Note: the PDK is modified. The flow below ran on ASAP7 with modified .lib files, in which the cells' delays, pin capacitances and power were randomly rescaled. The results are therefore not those of the original ASAP7. The other PDK files (.lef, .gds, wire RC) are unchanged.

### config.mk
export PLATFORM = asap7
export DESIGN_NAME = ttt_turn_arbiter
export DESIGN_NICKNAME = d
export VERILOG_FILES = /design/src/rtl/ttt_pkg.sv /design/src/rtl/ttt_edge_det.sv /design/src/rtl/ttt_turn_arbiter.sv
export SDC_FILE = /design/constraint.sdc
export NUM_CORES = 1
export LEC_CHECK = 0
export ABC_AREA = 1
export BUFFER_PORTS_ARGS = -buffer_cell BUFx2_ASAP7_75t_R
export CAP_MARGIN = 20
export CORE_AREA = 1.5 1.5 8.3 11.8
export CORNER = WC
export CTS_BUF_LIST = BUFx4_ASAP7_75t_R BUFx8_ASAP7_75t_R
export DETAILED_ROUTE_END_ITERATION = 16
export DIE_AREA = 0 0 9.8 13.3
export PLACE_DENSITY = 0.65
export SYNTH_ARGS = -nofsm -noshare
export SYNTH_HDL_FRONTEND = slang
export SYNTH_SLANG_ARGS = --single-unit
export WC_NLDM_LIB_FILES = /design/modified/asap7sc7p5t_AO_RVT_SS_nldm_211120.lib /design/modified/asap7sc7p5t_INVBUF_RVT_SS_nldm_220122.lib /design/modified/asap7sc7p5t_OA_RVT_SS_nldm_211120.lib /design/modified/asap7sc7p5t_SIMPLE_RVT_SS_nldm_211120.lib /design/modified/asap7sc7p5t_SEQ_RVT_SS_nldm_220123.lib
### constraint.sdc
# times in ps, capacitances in fF
create_clock -name clk -period 1270 [get_ports clk]
set_clock_uncertainty 10 [all_clocks]
set_input_delay 63.5 -clock clk [delete_from_list [all_inputs] [get_ports clk]]
set_output_delay 63.5 -clock clk [all_outputs]
set_load 0.5 [all_outputs]
### src/rtl/ttt_pkg.sv
// Shared definitions for the tic-tac-toe turn arbiter: mark encodings, FSM states,
// board size and the one-hot cell decoder.
package ttt_pkg;

  localparam int NUM_CELLS = 9;

  typedef enum logic [1:0] {
    EMPTY  = 2'b00,
    PLAYER = 2'b01,
    PC     = 2'b10
  } mark_t;

  typedef enum logic [2:0] {
    P_TURN,
    C_TURN,
    WRITE,
    SETTLE,
    DONE
  } state_t;

  // Bit 8 is cell 1 and bit 0 is cell 9; an all-zero vector decodes to 0.
  function automatic logic [3:0] onehot_to_idx(input logic [NUM_CELLS-1:0] pos);
    logic [3:0] idx;
    idx = '0;
    for (int i = 0; i < NUM_CELLS; i++) begin
      if (pos[i]) idx = 4'(NUM_CELLS - i);
    end
    return idx;
  endfunction

endpackage

### src/rtl/ttt_edge_det.sv
// One-bit rising-edge detector: rise is high while d is high and was low at the
// previous clock edge.
module ttt_edge_det (
  input  logic clk,
  input  logic reset,
  input  logic d,
  output logic rise
);

  logic d_q;

  // NOTE: sequential state uses non-blocking assignments; reset is synchronous.
  always_ff @(posedge clk) begin
    if (reset) d_q <= 1'b0;
    else       d_q <= d;
  end

  assign rise = d & ~d_q;

endmodule

### src/rtl/ttt_turn_arbiter.sv
// Turn arbiter for a player-vs-PC tic-tac-toe game: validates move requests against
// board occupancy, issues one-cycle board writes and tracks turn, timeout and game end.
module ttt_turn_arbiter
  import ttt_pkg::*;
#(
  parameter bit          FIRST      = 1'b0,
  parameter int unsigned PC_TIMEOUT = 1000
) (
  input  logic                 clk,
  input  logic                 reset,
  input  logic                 play,
  input  logic [NUM_CELLS-1:0] play_pos,
  input  logic                 pc,
  input  logic [NUM_CELLS-1:0] pc_pos,
  input  logic [NUM_CELLS-1:0] occ,
  input  logic                 win,
  output logic                 wr_en,
  output logic [3:0]           wr_idx,
  output logic [1:0]           wr_mark,
  output logic [1:0]           turn,
  output logic                 illegal,
  output logic                 timeout,
  output logic [3:0]           move_cnt,
  output logic                 game_over,
  output logic                 draw
);

  localparam state_t INIT_STATE = FIRST ? C_TURN : P_TURN;
  localparam int     TIMER_W    = (PC_TIMEOUT > 2) ? $clog2(PC_TIMEOUT) : 1;
  localparam logic [TIMER_W-1:0] TIMER_LAST = TIMER_W'(PC_TIMEOUT - 1);

  state_t               state, state_nxt;
  mark_t                mark_q, req_mark;
  logic [3:0]           idx_q;
  logic [TIMER_W-1:0]   timer;
  logic                 play_rise, pc_rise;
  logic                 req_edge, req_legal, accept, reject;
  logic [NUM_CELLS-1:0] req_pos;

  ttt_edge_det u_play_edge (.clk(clk), .reset(reset), .d(play), .rise(play_rise));
  ttt_edge_det u_pc_edge   (.clk(clk), .reset(reset), .d(pc),   .rise(pc_rise));

  // NOTE: every always_comb output gets a default first so no latch is inferred.
  always_comb begin
    req_pos   = play_pos;
    req_mark  = PLAYER;
    req_edge  = 1'b0;
    if (state == P_TURN) begin
      req_edge = play_rise;
    end else if (state == C_TURN) begin
      req_pos  = pc_pos;
      req_mark = PC;
      req_edge = pc_rise;
    end
    req_legal = $onehot(req_pos) && ((req_pos & occ) == '0);
    accept    = req_edge && req_legal;
    reject    = req_edge && !req_legal;
  end

  always_comb begin
    state_nxt = state;
    case (state)
      P_TURN, C_TURN: if (accept) state_nxt = WRITE;
      WRITE:          state_nxt = SETTLE;
      SETTLE: begin
        if (win || move_cnt == 4'(NUM_CELLS)) state_nxt = DONE;
        else if (mark_q == PLAYER)            state_nxt = C_TURN;
        else                                  state_nxt = P_TURN;
      end
      default:        state_nxt = DONE;
    endcase
  end

  always_ff @(posedge clk) begin
    if (reset) begin
      state    <= INIT_STATE;
      mark_q   <= EMPTY;
      idx_q    <= '0;
      move_cnt <= '0;
      illegal  <= 1'b0;
      timeout  <= 1'b0;
      timer    <= '0;
    end else begin
      state   <= state_nxt;
      illegal <= reject;
      timeout <= 1'b0;
      if (accept) begin
        mark_q   <= req_mark;
        idx_q    <= onehot_to_idx(req_pos);
        move_cnt <= move_cnt + 4'd1;
      end
      // Timer runs only while the PC keeps the turn; leaving C_TURN rearms it.
      if (state == C_TURN && state_nxt == C_TURN) begin
        if (timer == TIMER_LAST) begin
          timer   <= '0;
          timeout <= 1'b1;
        end else begin
          timer <= timer + 1'b1;
        end
      end else begin
        timer <= '0;
      end
    end
  end

  // Gating with reset keeps a write that is in flight from reaching the board.
  assign wr_en   = (state == WRITE) && !reset;
  assign wr_idx  = wr_en ? idx_q : 4'd0;
  assign wr_mark = wr_en ? mark_q : EMPTY;

  always_comb begin
    case (state)
      P_TURN:        turn = PLAYER;
      C_TURN:        turn = PC;
      WRITE, SETTLE: turn = mark_q;
      default:       turn = EMPTY;
    endcase
  end

  assign game_over = (state == DONE);
  assign draw      = game_over && (move_cnt == 4'(NUM_CELLS)) && !win;

endmodule
### asap7_excerpts/config.mk
# From asap7/config.mk (excerpt)
# A value set with ?= is a default, which the design's own settings replace.
export DONT_USE_CELLS          = *x1p*_ASAP7* *xp*_ASAP7*
export DONT_USE_CELLS          += SDF* ICG*
export PLACE_DENSITY ?= 0.60
export MIN_ROUTING_LAYER       ?= M2
export MIN_CLK_ROUTING_LAYER   ?= M4
export MAX_ROUTING_LAYER       ?= M7
### asap7_excerpts/tech.lef
# From asap7/lef/asap7_tech_1x_201209.lef (excerpt)
LAYER M1
  TYPE ROUTING ;
  DIRECTION VERTICAL ;
  PITCH 0.036 ;
  WIDTH 0.018 ;
END M1
LAYER M2
  TYPE ROUTING ;
  DIRECTION HORIZONTAL ;
  WIDTH 0.018 ;
  PITCH 0.045 0.036 ;
END M2
LAYER M3
  TYPE ROUTING ;
  DIRECTION VERTICAL ;
  PITCH 0.036 ;
  WIDTH 0.018 ;
END M3
LAYER M4
  TYPE ROUTING ;
  DIRECTION HORIZONTAL ;
  PITCH 0.048 ;
  WIDTH 0.024 ;
END M4
LAYER M5
  TYPE ROUTING ;
  DIRECTION VERTICAL ;
  PITCH 0.048 ;
  WIDTH 0.024 ;
END M5
LAYER M6
  TYPE ROUTING ;
  DIRECTION HORIZONTAL ;
  PITCH 0.064 ;
  WIDTH 0.032 ;
END M6
LAYER M7
  TYPE ROUTING ;
  DIRECTION VERTICAL ;
  PITCH 0.064 ;
  WIDTH 0.032 ;
  TYPE ROUTING ;
  DIRECTION VERTICAL ;
END M7
# From asap7/lef/asap7sc7p5t_28_R_1x_220121a.lef (excerpt)
SITE asap7sc7p5t
  CLASS CORE ;
  SIZE 0.054 BY 0.270 ;
END asap7sc7p5t
### asap7_excerpts/setRC.tcl
# From asap7/setRC.tcl (excerpt)
# Resistance in kohm and capacitance in fF, per um of wire. Final timing uses extracted values instead.
set_layer_rc -layer M2 -resistance 4.62311E-02 -capacitance 1.84542E-01
set_layer_rc -layer M3 -resistance 3.63251E-02 -capacitance 1.53955E-01
set_layer_rc -layer M4 -resistance 2.03083E-02 -capacitance 1.89434E-01
set_layer_rc -layer M5 -resistance 1.93005E-02 -capacitance 1.71593E-01
set_layer_rc -layer M6 -resistance 1.18619E-02 -capacitance 1.76146E-01
set_layer_rc -layer M7 -resistance 1.25311E-02 -capacitance 1.47030E-01
set_wire_rc -signal -resistance 3.23151E-02 -capacitance 1.73323E-01
set_wire_rc -clock -resistance 5.13971E-02 -capacitance 1.44549E-01
### asap7_excerpts/modified/cells.lib
/* Modified .lib (not the original ASAP7 values) */
/* Excerpt of the modified library that the flow read. It holds, for a selection of cell families,
   the type with the most instances after synthesis of run 1. It also covers part of the worst setup
   path after synthesis of run 1. Some of that path's arcs have their delay table, with only the
   index points near the path's slews and loads. Of an arc's conditions, only those that set its
   delay on the path are kept. Further tables are examples, with their first few index points only.
   All files have the units and conditions of the first. Everything else is left out. */
/* /design/modified/asap7sc7p5t_AO_RVT_SS_nldm_211120.lib (modified) */
library (asap7sc7p5t_AO_RVT_SS_nldm_211120) {
  delay_model : table_lookup;
  capacitive_load_unit (1,ff);
  leakage_power_unit : "1pW";
  time_unit : "1ps";
  voltage_unit : "1V";
  nom_voltage : 0.63;
  lu_table_template (delay_template_7x7_x1) {
    variable_1 : input_net_transition;
    variable_2 : total_output_net_capacitance;
  }
  cell (AO21x1_ASAP7_75t_R) {
    area : 0.08748;
    leakage_power () {
      value : 1691.3;
    }
    pin (Y) {
      direction : output;
      function : "(A1 * A2) + (B)";
      timing () {
        related_pin : "A1";
        timing_sense : positive_unate;
        timing_type : combinational;
        cell_rise (delay_template_7x7_x1) {
          index_1 ("5, 10, 20");
          index_2 ("0.72, 1.44");
          values ( \
            "48.3249, 58.6081", \
            "50.7978, 61.0871", \
            "55.5808, 65.8029" \
          );
        }
      }
    }
    pin (A1) {
      direction : input;
      capacitance : 0.529941;
    }
    pin (A2) {
      direction : input;
      capacitance : 0.5441;
    }
    pin (B) {
      direction : input;
      capacitance : 0.545015;
    }
  }
}
/* /design/modified/asap7sc7p5t_INVBUF_RVT_SS_nldm_220122.lib (modified) */
library (asap7sc7p5t_INVBUF_RVT_SS_nldm_211120) {
  lu_table_template (delay_template_7x7_x1) {
    variable_1 : input_net_transition;
    variable_2 : total_output_net_capacitance;
  }
  cell (BUFx2_ASAP7_75t_R) {
    area : 0.0729;
    leakage_power () {
      value : 3734.08;
    }
    pin (Y) {
      direction : output;
      function : "A";
    }
    pin (A) {
      direction : input;
      capacitance : 0.531825;
    }
  }
  cell (BUFx6f_ASAP7_75t_R) {
    area : 0.1458;
    pin (Y) {
      direction : output;
      function : "A";
      timing () {
        related_pin : "A";
        timing_sense : positive_unate;
        timing_type : combinational;
        cell_fall (delay_template_7x7_x1) {
          index_1 ("80, 160");
          index_2 ("5.76, 11.52");
          values ( \
            "57.8966, 64.8594", \
            "73.984, 81.4308" \
          );
        }
      }
    }
    pin (A) {
      direction : input;
      capacitance : 1.1752;
    }
  }
  cell (INVx1_ASAP7_75t_R) {
    area : 0.04374;
    leakage_power () {
      value : 848.59;
    }
    pin (Y) {
      direction : output;
      function : "!A";
      timing () {
        related_pin : "A";
        timing_sense : negative_unate;
        timing_type : combinational;
        cell_rise (delay_template_7x7_x1) {
          index_1 ("5, 10");
          index_2 ("0.72, 1.44");
          values ( \
            "18.7791, 27.638", \
            "22.1234, 31.0434" \
          );
        }
      }
    }
    pin (A) {
      direction : input;
      capacitance : 0.526677;
    }
  }
}
/* /design/modified/asap7sc7p5t_OA_RVT_SS_nldm_211120.lib (modified) */
library (asap7sc7p5t_OA_RVT_SS_nldm_211120) {
  lu_table_template (delay_template_7x7_x1) {
    variable_1 : input_net_transition;
    variable_2 : total_output_net_capacitance;
  }
  power_lut_template (power_template_7x7_x1) {
    variable_1 : input_transition_time;
    variable_2 : total_output_net_capacitance;
  }
  cell (OAI21x1_ASAP7_75t_R) {
    area : 0.11664;
    leakage_power () {
      value : 2882.91;
    }
    pin (Y) {
      direction : output;
      function : "(!A1 * !A2) + (!B)";
      timing () {
        related_pin : "B";
        timing_sense : negative_unate;
        timing_type : combinational;
        when : "(!A1 * A2)";
        cell_fall (delay_template_7x7_x1) {
          index_1 ("20, 40");
          index_2 ("1.44, 2.88, 5.76");
          values ( \
            "38.0661, 50.4435, 75.0297", \
            "49.6578, 63.8609, 88.6163" \
          );
        }
      }
      internal_power () {
        related_pin : "B";
        when : "(!A1 * A2)";
        rise_power (power_template_7x7_x1) {
          index_1 ("5, 10, 20");
          index_2 ("0.72, 1.44, 2.88");
          values ( \
            "0.239488, 0.242484, 0.245114", \
            "0.235231, 0.238221, 0.24246", \
            "0.22949, 0.233518, 0.236343" \
          );
        }
      }
    }
    pin (A1) {
      direction : input;
      capacitance : 0.843157;
    }
    pin (A2) {
      direction : input;
      capacitance : 0.716981;
    }
    pin (B) {
      direction : input;
      capacitance : 0.957399;
    }
  }
}
/* /design/modified/asap7sc7p5t_SIMPLE_RVT_SS_nldm_211120.lib (modified) */
library (asap7sc7p5t_SIMPLE_RVT_SS_nldm_211120) {
  lu_table_template (delay_template_7x7_x1) {
    variable_1 : input_net_transition;
    variable_2 : total_output_net_capacitance;
  }
  power_lut_template (power_template_7x7_x1) {
    variable_1 : input_transition_time;
    variable_2 : total_output_net_capacitance;
  }
  cell (AND3x1_ASAP7_75t_R) {
    area : 0.08748;
    leakage_power () {
      value : 1733.97;
    }
    pin (Y) {
      direction : output;
      function : "(A * B * C)";
    }
    pin (A) {
      direction : input;
      capacitance : 0.537695;
    }
    pin (B) {
      direction : input;
      capacitance : 0.50091;
    }
    pin (C) {
      direction : input;
      capacitance : 0.500136;
    }
  }
  cell (AND3x2_ASAP7_75t_R) {
    area : 0.10206;
    pin (Y) {
      direction : output;
      function : "(A * B * C)";
      timing () {
        related_pin : "A";
        timing_sense : positive_unate;
        timing_type : combinational;
        cell_rise (delay_template_7x7_x1) {
          index_1 ("40, 80");
          index_2 ("1.44, 2.88");
          values ( \
            "73.0368, 82.75", \
            "89.0201, 98.9433" \
          );
        }
      }
    }
    pin (A) {
      direction : input;
      capacitance : 0.537107;
    }
    pin (B) {
      direction : input;
      capacitance : 0.499292;
    }
    pin (C) {
      direction : input;
      capacitance : 0.531378;
    }
  }
  cell (NAND2x1_ASAP7_75t_R) {
    area : 0.08748;
    leakage_power () {
      value : 1713.43;
    }
    pin (Y) {
      direction : output;
      function : "(!A) + (!B)";
      timing () {
        related_pin : "A";
        timing_sense : negative_unate;
        timing_type : combinational;
        cell_rise (delay_template_7x7_x1) {
          index_1 ("20, 40, 80");
          index_2 ("0.72, 1.44, 2.88");
          values ( \
            "24.3866, 30.145, 41.4383", \
            "32.4568, 39.0515, 50.5409", \
            "43.823, 52.8239, 67.588" \
          );
        }
      }
      internal_power () {
        related_pin : "B";
        rise_power (power_template_7x7_x1) {
          index_1 ("5, 10");
          index_2 ("0.72, 1.44");
          values ( \
            "0.077417, 0.0798385", \
            "0.0742375, 0.0772695" \
          );
        }
      }
    }
    pin (A) {
      direction : input;
      capacitance : 1.06363;
    }
    pin (B) {
      direction : input;
      capacitance : 1.06311;
    }
  }
  cell (NOR2x1_ASAP7_75t_R) {
    area : 0.08748;
    leakage_power () {
      value : 1609.51;
    }
    pin (Y) {
      direction : output;
      function : "(!A * !B)";
    }
    pin (A) {
      direction : input;
      capacitance : 0.742762;
    }
    pin (B) {
      direction : input;
      capacitance : 0.754967;
    }
  }
  cell (NOR2x2_ASAP7_75t_R) {
    area : 0.1458;
    pin (Y) {
      direction : output;
      function : "(!A * !B)";
      timing () {
        related_pin : "B";
        timing_sense : negative_unate;
        timing_type : combinational;
        cell_fall (delay_template_7x7_x1) {
          index_1 ("40, 80, 160");
          index_2 ("2.88, 5.76, 11.52, 23.04");
          values ( \
            "44.4438, 58.3096, 82.3962, 130.459", \
            "60.4704, 79.6229, 108.525, 156.593", \
            "83.2825, 110.058, 150.021, 209.379" \
          );
        }
      }
    }
    pin (A) {
      direction : input;
      capacitance : 1.43;
    }
    pin (B) {
      direction : input;
      capacitance : 1.5225;
    }
  }
  cell (OR4x1_ASAP7_75t_R) {
    area : 0.10206;
    leakage_power () {
      value : 1229.21;
    }
    pin (Y) {
      direction : output;
      function : "(A) + (B) + (C) + (D)";
      timing () {
        related_pin : "A";
        timing_sense : positive_unate;
        timing_type : combinational;
        cell_rise (delay_template_7x7_x1) {
          index_1 ("5, 10");
          index_2 ("0.72, 1.44, 2.88");
          values ( \
            "38.4731, 48.2121, 66.87", \
            "42.2131, 51.9539, 70.7135" \
          );
        }
      }
    }
    pin (A) {
      direction : input;
      capacitance : 0.598307;
    }
    pin (B) {
      direction : input;
      capacitance : 0.55067;
    }
    pin (C) {
      direction : input;
      capacitance : 0.546321;
    }
    pin (D) {
      direction : input;
      capacitance : 0.566942;
    }
  }
  cell (XOR2x2_ASAP7_75t_R) {
    area : 0.16038;
    leakage_power () {
      value : 5826.01;
    }
    pin (Y) {
      direction : output;
      function : "(A * !B) + (!A * B)";
      timing () {
        related_pin : "A";
        timing_sense : positive_unate;
        timing_type : combinational;
        when : "!B";
        cell_rise (delay_template_7x7_x1) {
          index_1 ("5, 10, 20");
          index_2 ("1.44, 2.88, 5.76");
          values ( \
            "52.4825, 62.1831, 78.8971", \
            "54.7967, 64.4765, 81.1787", \
            "58.7832, 68.4627, 85.138" \
          );
        }
      }
    }
    pin (A) {
      direction : input;
      capacitance : 0.643914;
    }
    pin (B) {
      direction : input;
      capacitance : 0.684879;
    }
  }
}
/* /design/modified/asap7sc7p5t_SEQ_RVT_SS_nldm_220123.lib (modified) */
library (asap7sc7p5t_SEQ_RVT_SS_nldm_220123) {
  lu_table_template (delay_template_7x7) {
    variable_1 : input_net_transition;
    variable_2 : total_output_net_capacitance;
  }
  power_lut_template (passive_power_template_7x1) {
    variable_1 : input_transition_time;
  }
  cell (DFFHQNx1_ASAP7_75t_R) {
    area : 0.2916;
    leakage_power () {
      value : 5194.6;
    }
    pin (QN) {
      direction : output;
      function : "IQN";
      timing () {
        related_pin : "CLK";
        timing_sense : non_unate;
        timing_type : rising_edge;
        cell_fall (delay_template_7x7) {
          index_1 ("5, 10");
          index_2 ("2.88, 5.76");
          values ( \
            "93.9426, 113.744", \
            "95.8371, 115.644" \
          );
        }
      }
    }
    pin (CLK) {
      direction : input;
      capacitance : 0.41984;
      internal_power () {
        when : "(!D * !QN)";
        fall_power (passive_power_template_7x1) {
          index_1 ("5, 10, 20");
          values ( \
            "0.261755, 0.260535, 0.258159" \
          );
        }
      }
    }
    pin (D) {
      direction : input;
      capacitance : 0.493242;
    }
    ff (IQN,IQNN) {
      clocked_on : "CLK";
      next_state : "!D";
    }
  }
}
(results with the modified .lib)
; Cells and area after synthesis of run 1, for the excerpt's cell types
[synth_cell_usage]
columns = cell_type, count, area_um2
row1 = NAND2x1, 48, 4.199
row2 = INVx1, 38, 1.662
row3 = DFFHQNx1, 27, 7.873
row4 = OAI21x1, 19, 2.216
row5 = NOR2x1, 17, 1.487
row6 = AND3x1, 11, 0.962
row7 = XOR2x2, 10, 1.604
row8 = AO21x1, 6, 0.525
row9 = NOR2x2, 3, 0.437
row10 = OR4x1, 3, 0.306
row11 = BUFx2, 3, 0.219
row12 = BUFx6f, 2, 0.292
row13 = AND3x2, 1, 0.102
row14 = other types (14), 57, 7.727
row15 = total, 245, 29.612

; Worst setup path after synthesis of run 1, arc by arc
; Ideal clock, no wire load.
[synth_path_start]
kind = reg-to-reg
launch_clock_arrival_ps = 0.0
[synth_path_arcs]
columns = cell_type, pins, edge_in_out, in_slew_ps, fanout, output_load_fF, cell_delay_ps
row1 = DFFHQNx1, CLK->QN, rise->fall, 0.0, 4, 3.79, 98.3
row2 = NAND2x2, A->Y, fall->rise, 65.9, 6, 5.15, 58.5
row3 = NOR2x2, B->Y, rise->fall, 69.3, 8, 8.27, 86.0
row4 = BUFx6f, A->Y, fall->fall, 95.7, 10, 8.71, 64.7
row5 = NAND2x1, B->Y, fall->rise, 29.5, 1, 0.96, 26.4
row6 = OAI21x1, B->Y, rise->fall, 31.5, 4, 3.39, 62.5
row7 = NAND3x1, C->Y, fall->rise, 80.7, 1, 1.35, 61.2
row8 = NAND3x1, B->Y, rise->fall, 63.5, 3, 2.92, 42.4
row9 = NAND2x1, A->Y, fall->rise, 62.4, 1, 1.06, 42.6
row10 = NAND2x1, B->Y, rise->fall, 45.8, 2, 2.45, 35.4
row11 = NAND2x1, B->Y, fall->rise, 44.8, 1, 1.06, 32.6
row12 = NAND2x1, B->Y, rise->fall, 46.3, 2, 2.13, 33.3
row13 = NAND2x1, B->Y, fall->rise, 40.5, 2, 2.45, 43.7
row14 = NAND2x1, B->Y, rise->fall, 62.5, 1, 1.06, 28.0
row15 = NAND2x1, B->Y, fall->rise, 36.5, 1, 2.20, 39.9
row16 = NAND2x2, B->Y, rise->fall, 76.0, 2, 5.03, 44.3
row17 = NAND2x2, B->Y, fall->rise, 51.8, 2, 2.06, 34.3
row18 = NOR2x2, B->Y, rise->fall, 48.1, 6, 8.64, 75.2
row19 = NAND2x2, B->Y, fall->rise, 109.3, 2, 1.45, 41.9
row20 = AND3x2, A->Y, rise->rise, 48.2, 1, 0.49, 69.9
[synth_path_end]
t_arrival_ps = 1021.0
required_ps = 1228.9
path_slack_ps = 207.9

(results with the modified .lib)
==> run metrics, run 1 <==
fin nets=326; CTS tree=built; post-synthesis instance total=245; HP Start=pc; Iteration-0 DRC Markers=8; maxcap violations=0; part of the cycle the worst path needs=0.904; Die Y=between 10 and 15 um; Static Leak=623 nW; worst vdd rail ir drop=0.298 mV; CTS Buf Count=3; cell taking the most area after synthesis=DFFHQNx1; CTS H-tree lvls=1; crit path time final=1149 ps; Total Wirelength=511 um; Layout area overhead=19.0%; Placeable Area=67.4 um2; Worst EP arrival=1202 ps; Worst R2R Setup Slack=121 ps; status=finished, final reports clean; Pwr Density=748 nW/um2; final hold violation count=0; Syn Area/Cell=about 0.12 um2; Worst Path Required=1323 ps; Via-to-Cell Ratio=between 5 and 6; share of layout cells above drive strength 1=0.311; wire length per cell=1.39 um; hold-fix buffers at CTS=0; detailed placement HPWL=441 um; Final Wtd Congestion=0.506; Synth top area share=0.266; ranking of synthesized cells by area=DFFHQNx1 (27%), NAND2x1 (14%), OAI21x1 (7.5%), NOR3x1 (6.0%), INVx1 (5.6%); Setup crit end=timer[2]; fillcell total=372; # setup viols final=0; crit path kind=register to register; worst slew pin tran=approximately 230 ps; M4 usage in global routing=0.0168; CP max FO=22; register area share after synthesis=0.266; Worst-Skew Late Latency=93 ps; PnR Total Power=0.0264 mW; clock buffer depth=2; CTS Sinks=27; top_reg_cell synth=DFFHQNx1; GRT Total Usage=0.0494; drc violations=0; nature of the critical path startpoint=register; Setup Buffers After CTS=0; grt M2 use=0.0990; Max Fclk=around 870 MHz; vias in the first global route=1934; PostCTS Resize Cnt=0; setup_tns=0 ps; grt M3 use=0.100; worst reg2reg path depth=18; first-pass GRT wire length=863 um; busiest layer in global routing=M3; GRT overflow=0; relative slew slack=0.275; DR vias=between 1500 and 2000; unrepaired setup endpoints after global routing=no; Crit path top cell by count=NAND2x1; clock-pin transition on the worst setup and hold timing paths=49 ps; Yosys cell types=27; Clk Tree Root Cell=BUFx4; Worst Setup SP=state[1]; Async S/R FF share, synth=0; critical path's slowest cell=DFFHQNx1; syn_nets=277; worst path cell trace=NAND2x2 -> NOR2x2 -> BUFx6f -> NAND2x1 -> OAI21x1 -> NAND3x1 -> NAND3x1 -> NAND2x1 -> NAND2x1 -> NAND2x1 -> NAND2x1 -> NAND2x1 -> NAND2x1 -> NAND2x1 -> NAND2x2 -> NAND3x2 -> NAND3x2 -> NOR3x1; worst stage delay on the critical path=117 ps; R2R Path End=timer[2]; Synth Cell Area=29.6 um2; number of synthesis warnings=1; Initial Utilization=0.439; Chip Width=9.80 um; I/O pin count=between 40 and 50; Hold WC Path Type=input port to register; pin count of the biggest net entering global routing=23; Pre-antenna DRT Iters=3; FF-to-FF Start=state[1]; die area=approximately 130 um2; fin util=0.522; fin. max-slew vios=0; Port Buffers=48; FF+latch count, synth=27; Final ANT Viol Nets=0; Site Rows=37; Worst Setup End Kind=register; n_diodes=0
[cell usage after synthesis (6+ instances only)]
| cell | count |
|---|---|
| NAND2x1 | 48 |
| INVx1 | 38 |
| DFFHQNx1 | 27 |
| OAI21x1 | 19 |
| NOR2x1 | 17 |
| AND3x1 | 11 |
| NOR3x1 | 11 |
| XOR2x2 | 10 |
| NAND3x1 | 9 |
| AND2x2 | 7 |
| AO21x1 | 6 |
[final cells by class]
class                   instances  area [um2]  area share
repair buffers                 51        3.79       0.108
inverters                      40        1.78      0.0505
clock inverters                 1      0.0729     0.00207
well taps                      74        2.16      0.0613
clock buffers                   3       0.306     0.00869
flip-flops and latches         27        7.87       0.224
multi-input cells             171        19.2       0.546
[metal layers]
metal / up-vias / routed length, um
M2: 1012 / 195
M6: 0 / 0
M5: 0 / 24
M4: 19 / 39
M7: - / 0
M3: 69 / 251
M1: 872 / -
[layout by cell type, fill, tap and decap left out]
master	netlist	routed
BUFx4	0	3
NAND2x2	5	5
AO21x1	6	6
NAND3x2	2	2
AOI21x1	5	5
BUFx6f	2	1
AND3x2	1	1
INVx2	2	2
OA21x2	4	4
OAI21x1	19	19
INVx1	38	38
OR4x1	3	3
NAND2x1	48	48
XOR2x2	10	10
INVx3	0	1
NOR2x2	3	3
DFFHQNx1	27	27
AOI22x1	3	3
AND2x2	7	7
XNOR2x2	2	2
BUFx2	3	50
AND3x1	11	11
NAND3x1	9	9
NOR2x1	17	17
AND5x1	1	1
NOR3x1	11	11
AND4x1	4	4
[worst min-delay path by stage]
stage / cells after the start / end / slack, ps
floorplan: 1 / u_pc_edge.d_q / 76
global placement: 2 / idx_q[3] / 110
detailed placement: 2 / idx_q[3] / 111
CTS: 2 / u_pc_edge.d_q / 4
global route: 2 / u_pc_edge.d_q / 4
finish: 2 / u_pc_edge.d_q / 5
[where the power goes]
| group | switching [mW] | total, mW | internal [mW] |
|---|---|---|---|
| combinational | 0.00415 | 0.00663 | 0.00198 |
| sequential | 0.0000393 | 0.0116 | 0.0115 |
| clock | 0.00570 | 0.00813 | 0.00241 |
| total | 0.00989 | 0.0264 | 0.0158 |
[cell families after synthesis]
logic type             share of synthesized area
AND/OR/NAND/NOR                            0.444
buffers and inverters                     0.0842
XOR/XNOR                                  0.0650
AO/OA/AOI/OAI                              0.141
flip-flops                                 0.266
[critical path: cells and delay by family (launching register included)]
family / cells / cell delay (ps)
flops: 1 / 117
buf+inv: 1 / 73
simple gates: 16 / 830
compound gates: 1 / 80
[flip-flops by register name, indices dropped and copies added (netlist names)]
name	count
u_pc_edge.d_q	1
u_play_edge.d_q	1
state	3
timeout	1
move_cnt	4
idx_q	4
timer	10
illegal	1
mark_q	2
[per-stage QoR]
step,setup slack (ps),instances,cell area (um2),hold slack (ps)
CTS,112,367,35.2,4.14
global placement,139,363,34.8,110
floorplan,208,245,29.6,76.5
finish,121,367,35.2,5.35
detailed placement,124,363,34.8,111
global route,56.2,367,35.2,3.51
No activity file was read; power rests on OpenSTA's default activity.
==> run 2, diff against run 1 <==
--- a/config.mk
+++ b/config.mk
@@ -10,7 +10,7 @@
 export CAP_MARGIN = 20
 export CORE_AREA = 1.5 1.5 8.3 11.8
 export CORNER = WC
-export CTS_BUF_LIST = BUFx4_ASAP7_75t_R BUFx8_ASAP7_75t_R
+export CTS_BUF_LIST = BUFx8_ASAP7_75t_R
 export DETAILED_ROUTE_END_ITERATION = 16
 export DIE_AREA = 0 0 9.8 13.3
 export PLACE_DENSITY = 0.65
(results with the modified .lib)
==> run metrics, run 2 (synthesis gave the netlist of run 1 again) <==
status=finished, final reports clean (unchanged); Final Wtd Congestion=0.506 (unchanged); Initial Utilization=0.439 (unchanged); relative slew slack=0.275 (about the same); CP max FO=22 (unchanged); vias in the first global route=1935 (was 1934); unrepaired setup endpoints after global routing=no (unchanged); Worst Setup End Kind=register (unchanged); Setup Buffers After CTS=0 (unchanged); Site Rows=37 (unchanged); wire length per cell=1.39 um (about the same); CTS Buf Count=3 (unchanged); fillcell total=368 (was 372); part of the cycle the worst path needs=0.901 (was 0.904); Layout area overhead=19.7% (was 19.0%); drc violations=0 (unchanged); crit path time final=1144 ps (was 1149 ps); commonest cells after routing, fill and taps aside=BUFx2 (50), NAND2x1 (48), INVx1 (38) (unchanged); Biggest register=timer (unchanged); CTS Sinks=27 (unchanged); n_diodes=0 (unchanged); Static Leak=633 nW (was 623 nW); fin. max-slew vios=0 (unchanged); clock-pin transition on the worst setup and hold timing paths=31 ps (was 49 ps); first-pass GRT wire length=862 um (was 863 um); CTS tree=built (unchanged); GRT Total Usage=0.0493 (was 0.0494); Chip Width=9.80 um (unchanged); worst reg2reg path depth=18 (unchanged); max reg flops=10 (unchanged); share of layout cells above drive strength 1=0.311 (unchanged); DR vias=1951 (was 1972); Via-to-Cell Ratio=5.32 (was 5.37); Port Buffers=48 (unchanged); Final ANT Viol Nets=0 (unchanged); pin count of the biggest net entering global routing=23 (unchanged); Max Fclk=874 MHz (was 871 MHz); PostCTS Resize Cnt=0 (unchanged); maxcap violations=0 (unchanged); nature of the critical path startpoint=register (unchanged); setup_tns=0 ps (unchanged); commonest non-fill, non-tap cell in the layout=BUFx2 (unchanged); Clk Tree Root Cell=BUFx8 (was BUFx4); GRT overflow=0 (unchanged); top flop regs=timer (10), idx_q (4), move_cnt (4) (unchanged); fin nets=326 (unchanged); Placeable Area=67.4 um2 (unchanged); Iteration-0 DRC Markers=8 (unchanged); worst hold slack=25.0 ps (was 5.35 ps); Pre-antenna DRT Iters=3 (unchanged); Worst EP arrival=1181 ps (was 1202 ps); Worst Path Required=1307 ps (was 1323 ps); die area=130 um2 (unchanged); worst vdd rail ir drop=0.334 mV (was 0.298 mV); detailed placement HPWL=441 um (unchanged); final hold violation count=0 (unchanged); Die Y=13.3 um (unchanged); Pwr Density=806 nW/um2 (was 748 nW/um2); # setup viols final=0 (unchanged); hold-fix buffers at CTS=0 (unchanged); I/O pin count=49 (unchanged); crit path kind=register to register (unchanged); CTS H-tree lvls=1 (unchanged); worst hold path stage count=2 (unchanged); worst slew pin tran=232 ps (about the same); clock buffer depth=2 (unchanged); Hold WC Path Type=input port to register (unchanged); Worst-Skew Late Latency=78 ps (was 93 ps); Total Wirelength=510 um (was 511 um)
run 2: changes by cell type in the layout (fill, tap and decap cells not counted):
cell,delta
BUFx8,+3
BUFx4,-3
run 2: per-layer routing:
layer / routed length, um / track usage / vias up
M1: - / - / 872
M2: 196 / 0.0990 / 997
M3: 253 / 0.100 / 64
M6: 0 / 0 / 0
M5: 22 / 0.0255 / 0
M7: 0 / 0 / -
M4: 38 / 0.0159 / 18
run 2: final timing paths:
kind / end / slack (ps) / from
min: u_pc_edge.d_q / 25 / pc
min reg2reg: idx_q[3] / 111 / idx_q[3]
max reg2reg: timer[2] / 126 / state[1]
max: timer[2] / 126 / state[1]
run 2: per-stage QoR:
step	util	setup slack, ps	power, mW	area [um2]	std cells
2_1_floorplan	-	208	0.0171	29.6	245
3_3_place_gp	0.517	139	0.0188	34.8	363
3_5_place_dp	0.517	124	0.0188	34.8	363
4_1_cts	0.526	116	0.0289	35.4	367
5_1_grt	0.526	59.3	0.0297	35.4	367
6_report	0.526	126	0.0286	35.4	367
run 2: layout make-up:
| class | count | area, um2 | share of cell area |
|---|---|---|---|
| Clock inverter | 1 | 0.0729 | 0.00206 |
| Timing Repair Buffer | 51 | 3.79 | 0.107 |
| Multi-Input combinational cell | 171 | 19.2 | 0.543 |
| Clock buffer | 3 | 0.525 | 0.0148 |
| Inverter | 40 | 1.78 | 0.0502 |
| Sequential cell | 27 | 7.87 | 0.222 |
| Tap cell | 74 | 2.16 | 0.0609 |
run 2: critical path, stage by stage, from the launching register on:
cell and delay, ps:
DFFHQNx1 111, NAND2x2 63, NOR2x2 70, BUFx6f 73
NAND2x1 36, OAI21x1 79, NAND3x1 74, NAND3x1 48
NAND2x1 43, NAND2x1 37, NAND2x1 35, NAND2x1 34
NAND2x1 47, NAND2x1 30, NAND2x1 42, NAND2x2 46
NAND3x2 96, NAND3x2 84, NOR3x1 46
run 2: power breakdown:
group          switching (mW)  internal (mW)  total, mW  leakage, nW
sequential          0.0000393         0.0115     0.0117          113
combinational         0.00415        0.00198    0.00663          499
clock                 0.00588        0.00435     0.0103         20.9
total                  0.0101         0.0179     0.0286          633
==> run 3, diff against run 2 <==
--- a/config.mk
+++ b/config.mk
@@ -5,15 +5,15 @@
 export SDC_FILE = /design/constraint.sdc
 export NUM_CORES = 1
 export LEC_CHECK = 0
-export ABC_AREA = 1
 export BUFFER_PORTS_ARGS = -buffer_cell BUFx2_ASAP7_75t_R
 export CAP_MARGIN = 20
-export CORE_AREA = 1.5 1.5 8.3 11.8
+export CORE_AREA = 1.5 1.5 8.1 11.6
 export CORNER = WC
 export CTS_BUF_LIST = BUFx8_ASAP7_75t_R
+export CTS_CLUSTER_DIAMETER = 30
 export DETAILED_ROUTE_END_ITERATION = 16
-export DIE_AREA = 0 0 9.8 13.3
-export PLACE_DENSITY = 0.65
+export DIE_AREA = 0 0 9.6 13.1
+export PLACE_DENSITY = 0.66
 export SYNTH_ARGS = -nofsm -noshare
 export SYNTH_HDL_FRONTEND = slang
 export SYNTH_SLANG_ARGS = --single-unit
(results with the modified .lib)
==> run metrics, run 3 <==
PnR worst setup slack=67.5 ps (was 126 ps); Final ANT Viol Nets=0 (unchanged); top flop regs=timer (10), idx_q (4), move_cnt (4) (unchanged); Setup Buffers After CTS=0 (unchanged); Port Buffers=48 (unchanged); commonest non-fill, non-tap cell in the layout=BUFx2 (unchanged); Max Fclk=832 MHz (was 874 MHz); post-synthesis instance total=233 (was 245); cell taking the most area after synthesis=DFFHQNx1 (unchanged); Worst EP arrival=1265 ps (was 1181 ps); critical path's slowest cell=OR3x2 (was DFFHQNx1); relative slew slack=0.324 (was 0.275); final std cell area, no fill=33.9 um2 (was 35.4 um2); share of layout cells above drive strength 1=0.384 (was 0.311); Synth Cell Area=28.3 um2 (was 29.6 um2); number of synthesis warnings=1 (unchanged); drc violations=0 (unchanged); worst path cell trace=NAND2x2 -> OR3x2 -> OA211x2 -> OA21x2 -> OR3x1 -> AO21x1 -> XNOR2x1 -> OR3x2 -> AO21x1 (was NAND2x2 -> NOR2x2 -> BUFx6f -> NAND2x1 -> OAI21x1 -> NAND3x1 -> NAND3x1 -> NAND2x1 -> NAND2x1 -> NAND2x1 -> NAND2x1 -> NAND2x1 -> NAND2x1 -> NAND2x1 -> NAND2x2 -> NAND3x2 -> NAND3x2 -> NOR3x1); GRT Total Usage=0.0623 (was 0.0493); max reg flops=10 (unchanged); DP Area=33.3 um2 (was 34.8 um2); fin nets=312 (was 326); worst slew pin tran=216 ps (was 232 ps); most frequent cell after synthesis=DFFHQNx1 (was NAND2x1); unrepaired setup endpoints after global routing=no (unchanged); Site Rows=36 (was 37); worst hold slack=27.0 ps (was 25.0 ps); Synth top area share=0.278 (was 0.266); top_reg_cell synth=DFFHQNx1 (unchanged); Layout area overhead=19.7% (about the same); GRT overflow=0 (unchanged); wire length per cell=1.82 um (was 1.39 um); R2R Path End=state[0] (was timer[2]); detailed placement HPWL=536 um (was 441 um); crit path time final=1203 ps (was 1144 ps); part of the cycle the worst path needs=0.947 (was 0.901); CP max FO=16 (was 22); I/O pin count=49 (unchanged); Die Y=13.1 um (was 13.3 um); hold-fix buffers at CTS=0 (unchanged); Post-synth top cells=DFFHQNx1 (27), INVx1 (22), AO21x1 (20) (was NAND2x1 (48), INVx1 (38), DFFHQNx1 (27)); setup_tns=0 ps (unchanged); Total Wirelength=639 um (was 510 um); FF+latch count, synth=27 (unchanged); Worst-Skew Late Latency=78 ps (about the same); crit path kind=register to register (unchanged); Chip Width=9.60 um (was 9.80 um); commonest cells after routing, fill and taps aside=BUFx2 (51), DFFHQNx1 (27), INVx1 (22) (was BUFx2 (50), NAND2x1 (48), INVx1 (38)); fin util=0.530 (was 0.526); worst vdd rail ir drop=0.435 mV (was 0.334 mV); die area=126 um2 (was 130 um2); syn_nets=265 (was 277); Async S/R FF share, synth=0 (unchanged); Initial Utilization=0.443 (was 0.439); Yosys cell types=36 (was 27); Worst Path Required=1333 ps (was 1307 ps); Worst R2R Setup Slack=67 ps (was 126 ps); DR vias=2290 (was 1951); maxcap violations=0 (unchanged); first-pass GRT wire length=1.01 mm (was 862 um); Placeable Area=64.0 um2 (was 67.4 um2); Worst Setup SP=state[2] (was state[1]); clock buffer depth=2 (unchanged); post-place setup slack=76.5 ps (was 124 ps); CTS tree=built (unchanged); fillcell total=383 (was 368); Setup crit end=state[0] (was timer[2]); Static Leak=609 nW (was 633 nW); Pre-antenna DRT Iters=2 (was 3); fin. max-slew vios=0 (unchanged); Via-to-Cell Ratio=6.52 (was 5.32); CTS Sinks=27 (unchanged); clock-pin transition on the worst setup and hold timing paths=31 ps (about the same); Iteration-0 DRC Markers=69 (was 8); worst reg2reg path depth=9 (was 18); ranking of synthesized cells by area=DFFHQNx1 (28%), AO21x1 (6.2%), OR3x1 (4.9%), AND3x1 (4.6%), XOR2x2 (4.0%) (was DFFHQNx1 (27%), NAND2x1 (14%), OAI21x1 (7.5%), NOR3x1 (6.0%), INVx1 (5.6%)); vias in the first global route=2153 (was 1935); final hold violation count=0 (unchanged); # setup viols final=0 (unchanged); Worst Setup End Kind=register (unchanged); Hold WC Path Type=input port to register (unchanged); Pwr Density=853 nW/um2 (was 806 nW/um2); CTS Buf Count=3 (unchanged); Final Wtd Congestion=0.556 (was 0.506); Clk Tree Root Cell=BUFx8 (unchanged); Biggest register=timer (unchanged); worst stage delay on the critical path=206 ps (was 111 ps); PostCTS Resize Cnt=0 (unchanged); status=finished, final reports clean (unchanged); nature of the critical path startpoint=register (unchanged); register area share after synthesis=0.278 (was 0.266); FF-to-FF Start=state[2] (was state[1]); CTS H-tree lvls=1 (unchanged); n_diodes=0 (unchanged); Syn Area/Cell=0.122 um2 (was 0.121 um2); pin count of the biggest net entering global routing=18 (was 23)
## run 3: how the worst min path moves through the flow
stage / slack, ps / cells past startpoint / from / endpoint
floorplan: 76 / 1 / pc / u_pc_edge.d_q
global placement: 107 / 1 / idx_q[1] / idx_q[1]
detailed placement: 107 / 1 / idx_q[1] / idx_q[1]
CTS: 27 / 2 / pc / u_pc_edge.d_q
global route: 26 / 2 / pc / u_pc_edge.d_q
finish: 27 / 2 / pc / u_pc_edge.d_q
## run 3: power by group
part	switching (mW)	total, mW	internal, mW
logic	0.00400	0.00700	0.00253
registers	0.0000444	0.0117	0.0115
clock network	0.00592	0.0103	0.00435
total	0.00996	0.0290	0.0184
## run 3: layout make-up
cell class / count / area (um2) / area share
Clock buffer: 3 / 0.525 / 0.0155
Clock inverter: 1 / 0.0729 / 0.00215
Inverter: 23 / 1.02 / 0.0301
Multi-Input combinational cell: 174 / 18.6 / 0.549
Sequential cell: 27 / 7.87 / 0.232
Tap cell: 72 / 2.10 / 0.0619
Timing Repair Buffer: 51 / 3.72 / 0.110
## run 3: cell families after synthesis
kind of cell,count (synthesis),share of synthesized area
xor+xnor,11,0.0628
flops,27,0.278
buf+inv,32,0.0653
compound gates,62,0.248
simple gates,101,0.346
## run 3: worst max-delay path, delay by kind of cell (launching register included)
family	cells	cell delay, ps
xor gates and xnor gates	1	91
and+or+nand+nor	4	504
DFF	1	138
AOI/OAI and AO/OA	4	449
## run 3: per-layer routing
layer	vias to the layer above	global-route usage	wire, um
M5	0	0.0178	19
M2	1228	0.125	234
M3	106	0.138	334
M1	943	-	-
M6	0	0	0
M4	13	0.0192	50
M7	-	0	0
## run 3: per-stage QoR
step | cells | power [mW]
after floorplan | 233 | 0.0170
after global placement | 347 | 0.0191
after detailed placement | 347 | 0.0191
after CTS | 351 | 0.0289
after global routing | 351 | 0.0300
final | 351 | 0.0290
